==> config.mk <==
export PLATFORM = asap7
export DESIGN_NAME = gates_area_bist
export DESIGN_NICKNAME = d
export VERILOG_FILES = /design/src/rtl/gates_area_pkg.sv /design/src/rtl/gates_area_bist.sv
export SDC_FILE = /design/constraint.sdc
export NUM_CORES = 1
export LEC_CHECK = 0
export ABC_AREA = 1
export BUFFER_PORTS_ARGS = -buffer_cell BUFx3_ASAP7_75t_R
export CORE_UTILIZATION = 35
export CORNER = TC
export CTS_CLUSTER_SIZE = 24
export DETAILED_ROUTE_END_ITERATION = 8
export GPL_ROUTABILITY_DRIVEN = 1
export SYNTH_ARGS = -nofsm -noshare
export SYNTH_HDL_FRONTEND = slang
export SYNTH_SLANG_ARGS = --single-unit
==> constraint.sdc <==
# times in ps, capacitances in fF
create_clock -name clk -period 570 [get_ports clk]
set_clock_uncertainty 15 [all_clocks]
set_input_delay 114 -clock clk [delete_from_list [all_inputs] [get_ports clk]]
set_output_delay 114 -clock clk [all_outputs]
set_load 5 [all_outputs]
==> src/rtl/gates_area_pkg.sv <==
// Shared definitions for the gates_area block and its built-in self-test controller.
package gates_area_pkg;

    typedef enum logic [1:0] {
        IDLE   = 2'd0,
        DRIVE  = 2'd1,
        SAMPLE = 2'd2,
        DONE   = 2'd3
    } state_t;

    localparam int VEC_W   = 3;
    localparam int NUM_VEC = 8;

    // Expected out_or per vector {in1,in2,in3}: only vector 000 yields 0.
    localparam logic [NUM_VEC-1:0] GATES_AREA_EXP = 8'hFE;

endpackage

==> src/rtl/gates_area_bist.sv <==
// Self-test controller for gates_area: walks all eight input vectors, samples out_or
// after a settle time and reports mismatch count, first failing vector and pass/fail.
//
// state  | meaning
// IDLE   | waiting for start_i after reset, vector outputs 0
// DRIVE  | current vector held on in*_o for SETTLE cycles
// SAMPLE | one cycle; dut_out_i compared against EXP_TABLE at the closing edge
// DONE   | results held, done_o=1, start_i launches a fresh run
module gates_area_bist
    import gates_area_pkg::*;
#(
    parameter logic [NUM_VEC-1:0] EXP_TABLE = GATES_AREA_EXP,
    parameter int                 SETTLE    = 1,
    parameter int                 ERR_W     = 4
) (
    input  logic             clk,
    input  logic             rst,
    input  logic             start_i,
    input  logic             dut_out_i,
    output logic             in1_o,
    output logic             in2_o,
    output logic             in3_o,
    output logic             busy_o,
    output logic             done_o,
    output logic             pass_o,
    output logic [ERR_W-1:0] err_cnt_o,
    output logic [VEC_W-1:0] first_fail_o,
    output logic             first_fail_vld_o
);

    localparam int               CNT_W    = $clog2(SETTLE + 1);
    localparam logic [CNT_W-1:0] CNT_LOAD = CNT_W'(SETTLE - 1);
    localparam logic [ERR_W-1:0] ERR_MAX  = '1;
    localparam logic [VEC_W-1:0] IDX_LAST = VEC_W'(NUM_VEC - 1);

    state_t             state_q, state_d;
    logic [VEC_W-1:0]   idx_q, idx_d;
    logic [CNT_W-1:0]   cnt_q, cnt_d;
    logic [ERR_W-1:0]   err_q, err_d;
    logic [VEC_W-1:0]   ff_q, ff_d;
    logic               ff_vld_q, ff_vld_d;
    logic               fail_seen_q, fail_seen_d;
    logic               done_q, done_d;
    logic               pass_q, pass_d;
    logic               miss;

    assign miss = (dut_out_i != EXP_TABLE[idx_q]);

    always_comb begin
        state_d     = state_q;
        idx_d       = idx_q;
        cnt_d       = cnt_q;
        err_d       = err_q;
        ff_d        = ff_q;
        ff_vld_d    = ff_vld_q;
        fail_seen_d = fail_seen_q;
        done_d      = done_q;
        pass_d      = pass_q;

        case (state_q)
            IDLE, DONE: begin
                if (start_i) begin
                    state_d     = DRIVE;
                    idx_d       = '0;
                    cnt_d       = CNT_LOAD;
                    err_d       = '0;
                    ff_d        = '0;
                    ff_vld_d    = 1'b0;
                    fail_seen_d = 1'b0;
                    done_d      = 1'b0;
                    pass_d      = 1'b0;
                end
            end
            DRIVE: begin
                if (cnt_q == '0) begin
                    state_d = SAMPLE;
                end else begin
                    cnt_d = cnt_q - CNT_W'(1);
                end
            end
            SAMPLE: begin
                if (miss) begin
                    fail_seen_d = 1'b1;
                    if (err_q != ERR_MAX) begin
                        err_d = err_q + ERR_W'(1);
                    end
                    if (!ff_vld_q) begin
                        ff_d     = idx_q;
                        ff_vld_d = 1'b1;
                    end
                end
                if (idx_q == IDX_LAST) begin
                    // Index returns to 0 so the vector outputs idle low in DONE.
                    state_d = DONE;
                    idx_d   = '0;
                    done_d  = 1'b1;
                    pass_d  = !(fail_seen_q || miss);
                end else begin
                    state_d = DRIVE;
                    idx_d   = idx_q + VEC_W'(1);
                    cnt_d   = CNT_LOAD;
                end
            end
            default: state_d = IDLE;
        endcase
    end

    always_ff @(posedge clk or posedge rst) begin
        if (rst) begin
            state_q     <= IDLE;
            idx_q       <= '0;
            cnt_q       <= '0;
            err_q       <= '0;
            ff_q        <= '0;
            ff_vld_q    <= 1'b0;
            fail_seen_q <= 1'b0;
            done_q      <= 1'b0;
            pass_q      <= 1'b0;
        end else begin
            state_q     <= state_d;
            idx_q       <= idx_d;
            cnt_q       <= cnt_d;
            err_q       <= err_d;
            ff_q        <= ff_d;
            ff_vld_q    <= ff_vld_d;
            fail_seen_q <= fail_seen_d;
            done_q      <= done_d;
            pass_q      <= pass_d;
        end
    end

    assign in1_o            = idx_q[2];
    assign in2_o            = idx_q[1];
    assign in3_o            = idx_q[0];
    assign busy_o           = (state_q == DRIVE) || (state_q == SAMPLE);
    assign done_o           = done_q;
    assign pass_o           = pass_q;
    assign err_cnt_o        = err_q;
    assign first_fail_o     = ff_q;
    assign first_fail_vld_o = ff_vld_q;

endmodule

==> asap7_excerpts/config.mk <==
# From asap7/config.mk (excerpt)
# The design's config.mk overrides what is set with ?=.
export DONT_USE_CELLS          = *x1p*_ASAP7* *xp*_ASAP7*
export DONT_USE_CELLS          += SDF* ICG*
export IO_PLACER_H             ?= M4
export IO_PLACER_V             ?= M5
export PLACE_DENSITY ?= 0.60
export MIN_ROUTING_LAYER       ?= M2
export MIN_CLK_ROUTING_LAYER   ?= M4
export MAX_ROUTING_LAYER       ?= M7
==> asap7_excerpts/tech.lef <==
# From asap7/lef/asap7_tech_1x_201209.lef (excerpt)
LAYER M2
  TYPE ROUTING ;
  DIRECTION HORIZONTAL ;
  WIDTH 0.018 ;
  PITCH 0.045 0.036 ;
END M2
LAYER M3
  TYPE ROUTING ;
  DIRECTION VERTICAL ;
  PITCH 0.036 ;
  WIDTH 0.018 ;
END M3
LAYER M4
  TYPE ROUTING ;
  DIRECTION HORIZONTAL ;
  PITCH 0.048 ;
  WIDTH 0.024 ;
END M4
LAYER M5
  TYPE ROUTING ;
  DIRECTION VERTICAL ;
  PITCH 0.048 ;
  WIDTH 0.024 ;
END M5
LAYER M6
  TYPE ROUTING ;
  DIRECTION HORIZONTAL ;
  PITCH 0.064 ;
  WIDTH 0.032 ;
END M6
LAYER M7
  TYPE ROUTING ;
  DIRECTION VERTICAL ;
  PITCH 0.064 ;
  WIDTH 0.032 ;
  TYPE ROUTING ;
  DIRECTION VERTICAL ;
END M7
# From asap7/lef/asap7sc7p5t_28_R_1x_220121a.lef (excerpt)
SITE asap7sc7p5t
  CLASS CORE ;
  SIZE 0.054 BY 0.270 ;
END asap7sc7p5t
==> asap7_excerpts/setRC.tcl <==
# From asap7/setRC.tcl (excerpt)
# Resistance in kohm and capacitance in fF, per um of wire. Final timing uses extracted values instead.
set_layer_rc -layer M2 -resistance 4.62311E-02 -capacitance 1.84542E-01
set_layer_rc -layer M3 -resistance 3.63251E-02 -capacitance 1.53955E-01
set_layer_rc -layer M4 -resistance 2.03083E-02 -capacitance 1.89434E-01
set_layer_rc -layer M5 -resistance 1.93005E-02 -capacitance 1.71593E-01
set_layer_rc -layer M6 -resistance 1.18619E-02 -capacitance 1.76146E-01
set_layer_rc -layer M7 -resistance 1.25311E-02 -capacitance 1.47030E-01
set_wire_rc -signal -resistance 3.23151E-02 -capacitance 1.73323E-01
set_wire_rc -clock -resistance 5.13971E-02 -capacitance 1.44549E-01
==> asap7_excerpts/cells.lib <==
/* Excerpt of the cell library that the flow read, with its values unchanged. Cells: for some kinds
   of gate, the type with the most total area after synthesis of run 1. It also covers part of the
   worst setup path after synthesis of run 1. Some of that path's arcs have their delay table, with
   only the index points near the path's slews and loads. Where several tables fit an arc's edges,
   the slowest sets its delay; tables that set no delay on this path are left out. Units and nominal
   conditions, the same in each file, are given once. Everything else is left out. */
/* asap7/lib/NLDM/asap7sc7p5t_OA_RVT_TT_nldm_211120.lib.gz */
library (asap7sc7p5t_OA_RVT_TT_nldm_211120) {
  delay_model : table_lookup;
  capacitive_load_unit (1,ff);
  leakage_power_unit : "1pW";
  time_unit : "1ps";
  voltage_unit : "1V";
  nom_temperature : 25;
  nom_voltage : 0.7;
  operating_conditions (PVT_0P7V_25C) {
    process : 1;
    temperature : 25;
    voltage : 0.7;
  }
  cell (OAI21x1_ASAP7_75t_R) {
    area : 0.11664;
    leakage_power () {
      value : 140.085;
    }
    pin (Y) {
      direction : output;
      function : "(!A1 * !A2) + (!B)";
    }
    pin (A1) {
      direction : input;
      capacitance : 1.1124;
    }
    pin (A2) {
      direction : input;
      capacitance : 0.952497;
    }
    pin (B) {
      direction : input;
      capacitance : 1.25069;
    }
  }
}
/* asap7/lib/NLDM/asap7sc7p5t_SEQ_RVT_TT_nldm_220123.lib */
library (asap7sc7p5t_SEQ_RVT_TT_nldm_220123) {
  lu_table_template (delay_template_7x7) {
    variable_1 : input_net_transition;
    variable_2 : total_output_net_capacitance;
  }
  cell (DFFASRHQNx1_ASAP7_75t_R) {
    area : 0.37908;
    leakage_power () {
      value : 288.555;
    }
    pin (QN) {
      direction : output;
      function : "IQN";
      timing () {
        related_pin : "CLK";
        timing_sense : non_unate;
        timing_type : rising_edge;
        cell_fall (delay_template_7x7) {
          index_1 ("5, 10");
          index_2 ("1.44, 2.88, 5.76");
          values ( \
            "58.133, 67.2161, 80.6453", \
            "59.8579, 68.9454, 82.3745" \
          );
        }
      }
    }
    pin (CLK) {
      direction : input;
      capacitance : 0.462899;
    }
    pin (D) {
      direction : input;
      capacitance : 0.561679;
    }
    pin (RESETN) {
      direction : input;
      capacitance : 0.73979;
    }
    pin (SETN) {
      direction : input;
      capacitance : 1.07945;
    }
    ff (IQN,IQNN) {
      clear : "!SETN";
      clocked_on : "CLK";
      next_state : "!D";
      preset : "!RESETN";
    }
  }
}
/* asap7/lib/NLDM/asap7sc7p5t_SIMPLE_RVT_TT_nldm_211120.lib.gz */
library (asap7sc7p5t_SIMPLE_RVT_TT_nldm_211120) {
  lu_table_template (delay_template_7x7_x1) {
    variable_1 : input_net_transition;
    variable_2 : total_output_net_capacitance;
  }
  cell (NAND2x1_ASAP7_75t_R) {
    area : 0.08748;
    leakage_power () {
      value : 91.2355;
    }
    pin (Y) {
      direction : output;
      function : "(!A) + (!B)";
    }
    pin (A) {
      direction : input;
      capacitance : 0.990183;
    }
    pin (B) {
      direction : input;
      capacitance : 0.990331;
    }
  }
  cell (NOR2x1_ASAP7_75t_R) {
    area : 0.08748;
    leakage_power () {
      value : 82.0628;
    }
    pin (Y) {
      direction : output;
      function : "(!A * !B)";
    }
    pin (A) {
      direction : input;
      capacitance : 1.00136;
    }
    pin (B) {
      direction : input;
      capacitance : 1.01718;
    }
  }
  cell (XOR2x2_ASAP7_75t_R) {
    area : 0.16038;
    pin (Y) {
      direction : output;
      function : "(A * !B) + (!A * B)";
      timing () {
        related_pin : "A";
        timing_sense : negative_unate;
        timing_type : combinational;
        when : "B";
        cell_rise (delay_template_7x7_x1) {
          index_1 ("40, 80");
          index_2 ("5.76, 11.52");
          values ( \
            "52.5525, 64.4496", \
            "60.0022, 71.8853" \
          );
        }
      }
    }
    pin (A) {
      direction : input;
      capacitance : 0.920837;
    }
    pin (B) {
      direction : input;
      capacitance : 0.972031;
    }
  }
}
* Use of the excerpt's cells after synthesis of run 1
** Instances and area
- DFFASRHQNx1 :: number 15, area of all instances 5.686 um^2
- OAI21x1 :: number 16, area of all instances 1.866 um^2
- NOR2x1 :: number 11, area of all instances 0.962 um^2
- NAND2x1 :: number 10, area of all instances 0.875 um^2
- XOR2x2 :: number 2, area of all instances 0.321 um^2
- other types (15) :: number 50, area of all instances 3.951 um^2
- all cells :: number 104, area of all instances 13.661 um^2

* Slew, load and delay along the worst setup path after synthesis of run 1
No wires, ideal clock.
** Launch
- Path type :: register to output
- Launch clock arrival :: 0.0 ps
** Arc by arc
- DFFASRHQNx1 :: pins CLK -> QN, transitions rise -> fall, input slew 0.0 ps, fanout 5, output load 5.51 fF, arc delay 77.7 ps
- XOR2x2 :: pins A -> Y, transitions fall -> rise, input slew 54.8 ps, fanout 2, output load 7.05 fF, arc delay 58.0 ps
** End of the path
- Arrival :: 135.7 ps
- Data required time :: 441.0 ps
- Path slack :: 305.3 ps

==> results of run 1 <==
flip-flops by register name, indices dropped and copies added (netlist names):
signal and flops:
pass_o 1, err_cnt_o 4, idx_q 3, fail_seen_q 1
state_q 2, first_fail_o 3, done_o 1
metal layers:
| layer | vias up | wire length, um | share of wire [%] |
|---|---|---|---|
| M1 | 379 | - | - |
| M2 | 514 | 92 | 39 |
| M3 | 32 | 118 | 51 |
| M4 | 12 | 14 | 6.0 |
| M5 | 0 | 8 | 3.4 |
| M6 | 0 | 0 | 0 |
| M7 | - | 0 | 0 |
power by group:
group	switching, mW	internal (mW)	total, mW
logic	0.0634	0.0367	0.100
registers	0.0133	0.0413	0.0547
clock network	0.00977	0.00715	0.0169
cell usage after synthesis:
master       number  area, um2
INVx1            17      0.744
OAI21x1          16       1.87
DFFASRHQNx1      15       5.69
NOR2x1           11      0.962
NAND2x1          10      0.875
AO21x1            6      0.525
INVx2             4      0.233
OR3x1             4      0.350
AND3x1            3      0.262
AOI21x1           3      0.350
NAND2x2           3      0.437
AND2x2            2      0.175
NOR2x2            2      0.292
XOR2x2            2      0.321
AO32x1            1      0.117
INVx3             1     0.0729
INVx4             1     0.0875
NAND3x1           1      0.160
OA21x2            1      0.102
TIEHIx1           1     0.0437
worst paths after layout:
path	start	to
worst max-delay path	state_q[0]	busy_o
worst min-delay path	first_fail_o[0]	first_fail_o[0]
worst max register to register	state_q[0]	pass_o
worst min register to register	first_fail_o[0]	first_fail_o[0]
max in group asynchronous	rst	first_fail_o[1]
min in group asynchronous	rst	err_cnt_o[1]
stage by stage:
step | cells | util [%]
floorplan | 118 | -
global placement | 179 | 46.2
detailed placement | 179 | 46.2
CTS | 183 | 47.0
global route | 183 | 47.0
finish | 183 | 47.0
area by class of cell:
cell class,count,area (um2)
Fill cell,209,19.6
Tap cell,44,1.28
Inverter,23,1.14
Tie cell,15,0.656
Clock buffer,4,0.292
Sequential cell,15,5.69
Multi-Input combinational cell,65,6.79
Timing Repair Buffer,17,1.49
kinds of logic after synthesis:
| kind of cell | share of synthesized area (%) |
|---|---|
| AOI/OAI and AO/OA | 21.7 |
| other | 0.320 |
| DFF | 41.6 |
| buffers and inverters | 8.32 |
| and+or+nand+nor | 25.7 |
| xor gates and xnor gates | 2.35 |
worst max-delay path, stage by stage (launching register included):
cell	delay, ps
DFFASRHQNx1	89
XOR2x2	50
BUFx3	26
==> results.cfg, run 1 <==
[outcome]
status = completed

[power]
fin_total_pwr_uw = 172
power_density_nw_per_um2 = 9900
leakagePower_nw = 12.2
peakVddDrop_mv = 2.30

[critical_path]
end_kind = output pin
worstPathRequired_ps = 441
critical_path_class = reg2out
startpoint_type = register
cp_max_fo = 5
reg2reg_depth = 6
cp.arrival_ps = 208
ff2ff_setup_slack_ps = 304

[drt]
ant_nets = 0
drtIter0Drc = 16
vias_per_cell = 5.12
wl_um = 233
wl_per_cell_um = 1.27
via_count = 937
first_pass_iters = 2
drc_errors = 0

[yosys]
seq_area_frac_synth_pct = 41.6
synth_seq_cells = 15
synth_warnings = 1
netlist_instances = 104
avgSynthCellArea_um2 = 0.131
yosys.cell_types.count = 20
syn_area_um2 = 13.7

[floorplan]
num_io_pins = 18
dieHeight_um = 8.25
initial_utilization_pct = 37.0
die_area_um2 = 68.0
die_x_um = 8.25
row_count = 22
coreArea_um2 = 36.9

[layout]
area_delta_synth_final_pct = 26.9
diodes = 0
finalInstanceArea_um2 = 17.3
layout_common_cells = 17 x INVx1, 17 x BUFx3, 16 x OAI21x1
nets = 144
drive_gt1_share_pct = 26.6

[global_route]
grtUsagem2_pct = 10.3
grt_max_degree = 16
grt.total_usage_pct = 4.72
overflow = 0
grt_pass1_vias = 946
m3_usage_pct = 9.62
gr-usage-m4_pct = 1.60
grt_pass1_wl_um = 404
busiest_layer = M2

[cts]
cts.sinks = 15
cts.repair.resized = 0
cts_root_buffer = BUFx2
cts_max_level = 1
worstSkewPairLatency_ps = 43
cts_buffer_depth = 2
path_clk_slew_ps = 27
cts_tree = built
cts_setup_buffers = 0
cts_buffers = 3
cts_hold_buffers = 0

[sta]
setup_tns_ps = 0
max_freq_ghz = 2.96
rsz0062_at_grt = false
finalHoldViolCount = 0
setup_viol = 0
worst_pin_slew_ps = 129
worst_slack_ps = 233
final_max_slew_viol_count = 0
min_period_ps = 337
worst_hold_slack_ps = 40.0
max_slew_margin_pct = 59.7
post-route-period-util_pct = 59.2

[flow_run]
cap_violations = 0

[place]
dpl_cell_area_um2 = 17.0
io_buffers = 17
place_congestion = 0.460
dp_hpwl_um = 191
dp_slack_ps = 285

[hold_path]
hold_depth = 1
hold_path.class = reg2reg
Power figures use the tool's default switching activity.
==> run 2: changes to the inputs <==
==> constraint.sdc (replaced) <==
# times in ps, capacitances in fF
create_clock -name clk -period 300 [get_ports clk]
set_clock_uncertainty 15 [all_clocks]
set_input_delay 60 -clock clk [delete_from_list [all_inputs] [get_ports clk]]
set_output_delay 60 -clock clk [all_outputs]
set_load 5 [all_outputs]
==> results.cfg, run 2 (synthesis results as in run 1) <==
[critical_path]
crit_family = flip-flops
critical_path_class = reg2out
cp_max_fo = 5
end_kind = output pin
crit_chain = XOR2x2 -> BUFx3
critical_path.slowest_cell = DFFASRHQNx1
cp.arrival_ps = 208
worstPathRequired_ps = 225
cp_num_buf_inv = 1
startpoint_type = register
crit_path_max_incr_delay_ps = 88

[power]
leakagePower_nw = 12.2
power_density_nw_per_um2 = 18800
peakVddDrop_mv = 5.13

[floorplan]
coreArea_um2 = 36.9
die_x_um = 8.25
die_area_um2 = 68.0
num_io_pins = 18
dieHeight_um = 8.25
row_count = 22
initial_utilization_pct = 37.0

[layout]
post-route-util_pct = 47.0
drive_gt1_share_pct = 26.6
diodes = 0
area_delta_synth_final_pct = 26.9
fill_cells = 212
largest_reg_flops = 4
layout_common_cells = 17 x INVx1, 17 x BUFx3, 16 x OAI21x1
nets = 144

[place]
dp_slack_ps = 31.4
dp_hpwl_um = 195
place_congestion = 0.467
io_buffers = 17

[drt]
ant_nets = 0
drc_errors = 0
wl_m3_um = 111
vias_per_cell = 5.02
highest_layer = M5
wl_um = 229
wl_per_cell_um = 1.25
via_count = 918
drtIter0Drc = 12
wl_m2_um = 93
route.m4.wl_um = 14
first_pass_iters = 2

[sta]
max_freq_ghz = 3.54
max_slew_margin_pct = 60.7
worst_pin_slew_ps = 126
rsz0062_at_grt = false
worst_slack_ps = 17.2
setup_viol = 0
setup_tns_ps = 0
finalHoldViolCount = 0
worst_hold_slack_ps = 17.3
final_max_slew_viol_count = 0
min_period_ps = 283
post-route-period-util_pct = 94.3

[global_route]
grt_pass1_wl_um = 393
overflow = 0
grt_max_degree = 16
grt_pass1_vias = 905
grt.total_usage_pct = 4.64

[cts]
worstSkewPairLatency_ps = 43
cts_root_buffer = BUFx2
cts.repair.resized = 0
cts_max_level = 1
cts_buffer_depth = 2
cts_hold_buffers = 0
cts_tree = built
cts.sinks = 15
cts_buffers = 3
cts_setup_buffers = 0
path_clk_slew_ps = 27

[outcome]
status = completed

[hold_path]
hold_path.class = in2reg

[flow_run]
cap_violations = 0
[run 2: cell counts in the layout (fill, tap and decap cells not counted)]
Identical to the previous run, type by type.
[run 2: final timing paths]
check / start / end / slack [ps] / depth (start not counted)
setup / recovery: state_q[0] / busy_o / 17 / 2
hold / removal: start_i / state_q[0] / 17 / 2
min in group asynchronous: rst / state_q[0] / 25 / 2
hold reg to reg: first_fail_o[1] / first_fail_o[1] / 40 / 1
setup reg to reg: state_q[0] / pass_o / 34 / 6
max in group asynchronous: rst / first_fail_o[2] / 219 / 2
[run 2: area by class of cell]
class | instances | area, um2 | share of cell area, %
Tap cell | 44 | 1.28 | 7.40
Timing Repair Buffer | 17 | 1.49 | 8.58
Clock buffer | 4 | 0.292 | 1.68
Inverter | 23 | 1.14 | 6.56
Sequential cell | 15 | 5.69 | 32.8
Multi-Input combinational cell | 65 | 6.79 | 39.2
Tie cell | 15 | 0.656 | 3.78
[run 2: through the flow]
| step | total power [mW] | std cells | cell area (um2) |
|---|---|---|---|
| 2_1_floorplan | 0.252 | 118 | 14.3 |
| 3_3_place_gp | 0.296 | 179 | 17.0 |
| 3_5_place_dp | 0.297 | 179 | 17.0 |
| 4_1_cts | 0.329 | 183 | 17.3 |
| 5_1_grt | 0.340 | 183 | 17.3 |
| 6_report | 0.326 | 183 | 17.3 |
[run 2: worst register-to-register path, stage by stage (launching register included)]
cell and delay (ps):
DFFASRHQNx1 88, NAND2x2 40, NOR2x1 25, NAND2x1 19, INVx1 16, OR3x1 31
NAND2x1 14
[run 2: routing by layer]
metal  GRT usage [%]  vias to the layer above
M5              2.26                        0
M4              1.90                       14
M2              10.0                      497
M7                 0                        -
M1                 -                      379
M3              8.72                       28
M6                 0                        0
[run 2: power by group]
group	internal (mW)	switching, mW	total (mW)	leakage (nW)
logic	0.0697	0.120	0.189	9.58
clock network	0.0136	0.0187	0.0323	0.273
registers	0.0785	0.0256	0.104	2.39
==> run 3: changes to the inputs <==
--- a/config.mk
+++ b/config.mk
@@ -12,6 +12,7 @@
 export CTS_CLUSTER_SIZE = 24
 export DETAILED_ROUTE_END_ITERATION = 8
 export GPL_ROUTABILITY_DRIVEN = 1
+export GPL_TIMING_DRIVEN = 0
 export SYNTH_ARGS = -nofsm -noshare
 export SYNTH_HDL_FRONTEND = slang
 export SYNTH_SLANG_ARGS = --single-unit
==> results.cfg, run 3 (synthesis results as in run 1) <==
[sta]
finalHoldViolCount = 0
setup_viol = 0
final_max_slew_viol_count = 0
worst_hold_slack_ps = 19.1
setup_tns_ps = 0
min_period_ps = 282
post-route-period-util_pct = 94.0
worst_slack_ps = 18.0
max_freq_ghz = 3.55
worst_pin_slew_ps = 134
max_slew_margin_pct = 58.2
rsz0062_at_grt = false

[floorplan]
die_x_um = 8.25
coreArea_um2 = 36.9
initial_utilization_pct = 37.0
dieHeight_um = 8.25
num_io_pins = 18
die_area_um2 = 68.0
row_count = 22

[critical_path]
critical_path.slowest_cell = DFFASRHQNx1
worstPathRequired_ps = 225
cp_max_fo = 5
cp.arrival_ps = 207
crit_family = flip-flops
critical_path_class = reg2out
crit_path_max_incr_delay_ps = 88
startpoint_type = register
cp_num_buf_inv = 1
end_kind = output pin
crit_chain = XOR2x2 -> BUFx3

[cts]
cts_hold_buffers = 0
cts_setup_buffers = 0
path_clk_slew_ps = 26
worstSkewPairLatency_ps = 43
cts.sinks = 15
cts_tree = built
cts_buffer_depth = 2
cts.repair.resized = 0
cts_root_buffer = BUFx2
cts_buffers = 3
cts_max_level = 1

[drt]
first_pass_iters = 2
wl_per_cell_um = 1.28
drc_errors = 0
via_count = 920
vias_per_cell = 5.03
drtIter0Drc = 7
wl_um = 234
ant_nets = 0

[place]
dp_hpwl_um = 190
place_congestion = 0.461
dp_slack_ps = 34.1
io_buffers = 17

[power]
power_density_nw_per_um2 = 18800
peakVddDrop_mv = 4.09
leakagePower_nw = 12.2

[outcome]
status = completed

[layout]
largest_reg_flops = 4
nets = 144
diodes = 0
area_delta_synth_final_pct = 26.9
drive_gt1_share_pct = 26.6
layout_common_cells = 17 x INVx1, 17 x BUFx3, 16 x OAI21x1

[global_route]
grt_max_degree = 16
grt_pass1_vias = 950
overflow = 0
grt_pass1_wl_um = 420
grt.total_usage_pct = 4.89

[hold_path]
hold_path.class = in2reg

[flow_run]
cap_violations = 0
==> run 3: cell counts in the layout (fill, tap and decap cells not counted) <==
No cell type changed its count.
==> run 3: cell type report <==
| cell class | count | area [um2] |
|---|---|---|
| Clock buffer | 4 | 0.292 |
| Fill cell | 211 | 19.6 |
| Inverter | 23 | 1.14 |
| Multi-Input combinational cell | 65 | 6.79 |
| Sequential cell | 15 | 5.69 |
| Tap cell | 44 | 1.28 |
| Tie cell | 15 | 0.656 |
| Timing Repair Buffer | 17 | 1.49 |
==> run 3: worst register-to-register path, stage delays in order, from the launching register on <==
cell	delay, ps
DFFASRHQNx1	79
INVx2	24
NAND2x2	28
NOR2x1	25
NAND2x1	19
INVx1	16
OR3x1	31
NAND2x1	13
==> run 3: per-layer routing <==
layer  wire (um)  track usage (%)  up-vias
M1             -                -      379
M2            97             10.7      493
M3           112             9.38       33
M4            13             1.60       15
M5            11             2.26        0
M6             0                0        0
M7             0                0        -
==> run 3: where the power goes <==
| part | switching (mW) | total, mW | internal (mW) |
|---|---|---|---|
| Sequential | 0.0250 | 0.104 | 0.0785 |
| Clock | 0.0187 | 0.0323 | 0.0136 |
| Combinational | 0.120 | 0.190 | 0.0697 |
==> run 3: worst paths after layout <==
| path | depth (start not counted) | startpoint | slack, ps | to |
|---|---|---|---|---|
| setup / recovery | 2 | state_q[0] | 18 | busy_o |
| hold / removal | 2 | start_i | 19 | state_q[0] |
| setup reg to reg | 7 | state_q[1] | 36 | pass_o |
| hold reg to reg | 1 | first_fail_o[0] | 40 | first_fail_o[0] |
| max in group asynchronous | 2 | rst | 215 | fail_seen_q |
| min in group asynchronous | 2 | rst | 27 | done_o |
==> run 3: through the flow <==
step | power [mW] | cell area, um2 | std cells | utilization (%)
final | 0.326 | 17.3 | 183 | 47.0
after global routing | 0.340 | 17.3 | 183 | 47.0
after CTS | 0.329 | 17.3 | 183 | 47.0
after detailed placement | 0.297 | 17.0 | 179 | 46.2
after global placement | 0.295 | 17.0 | 179 | 46.2
after floorplan | 0.252 | 14.3 | 118 | -
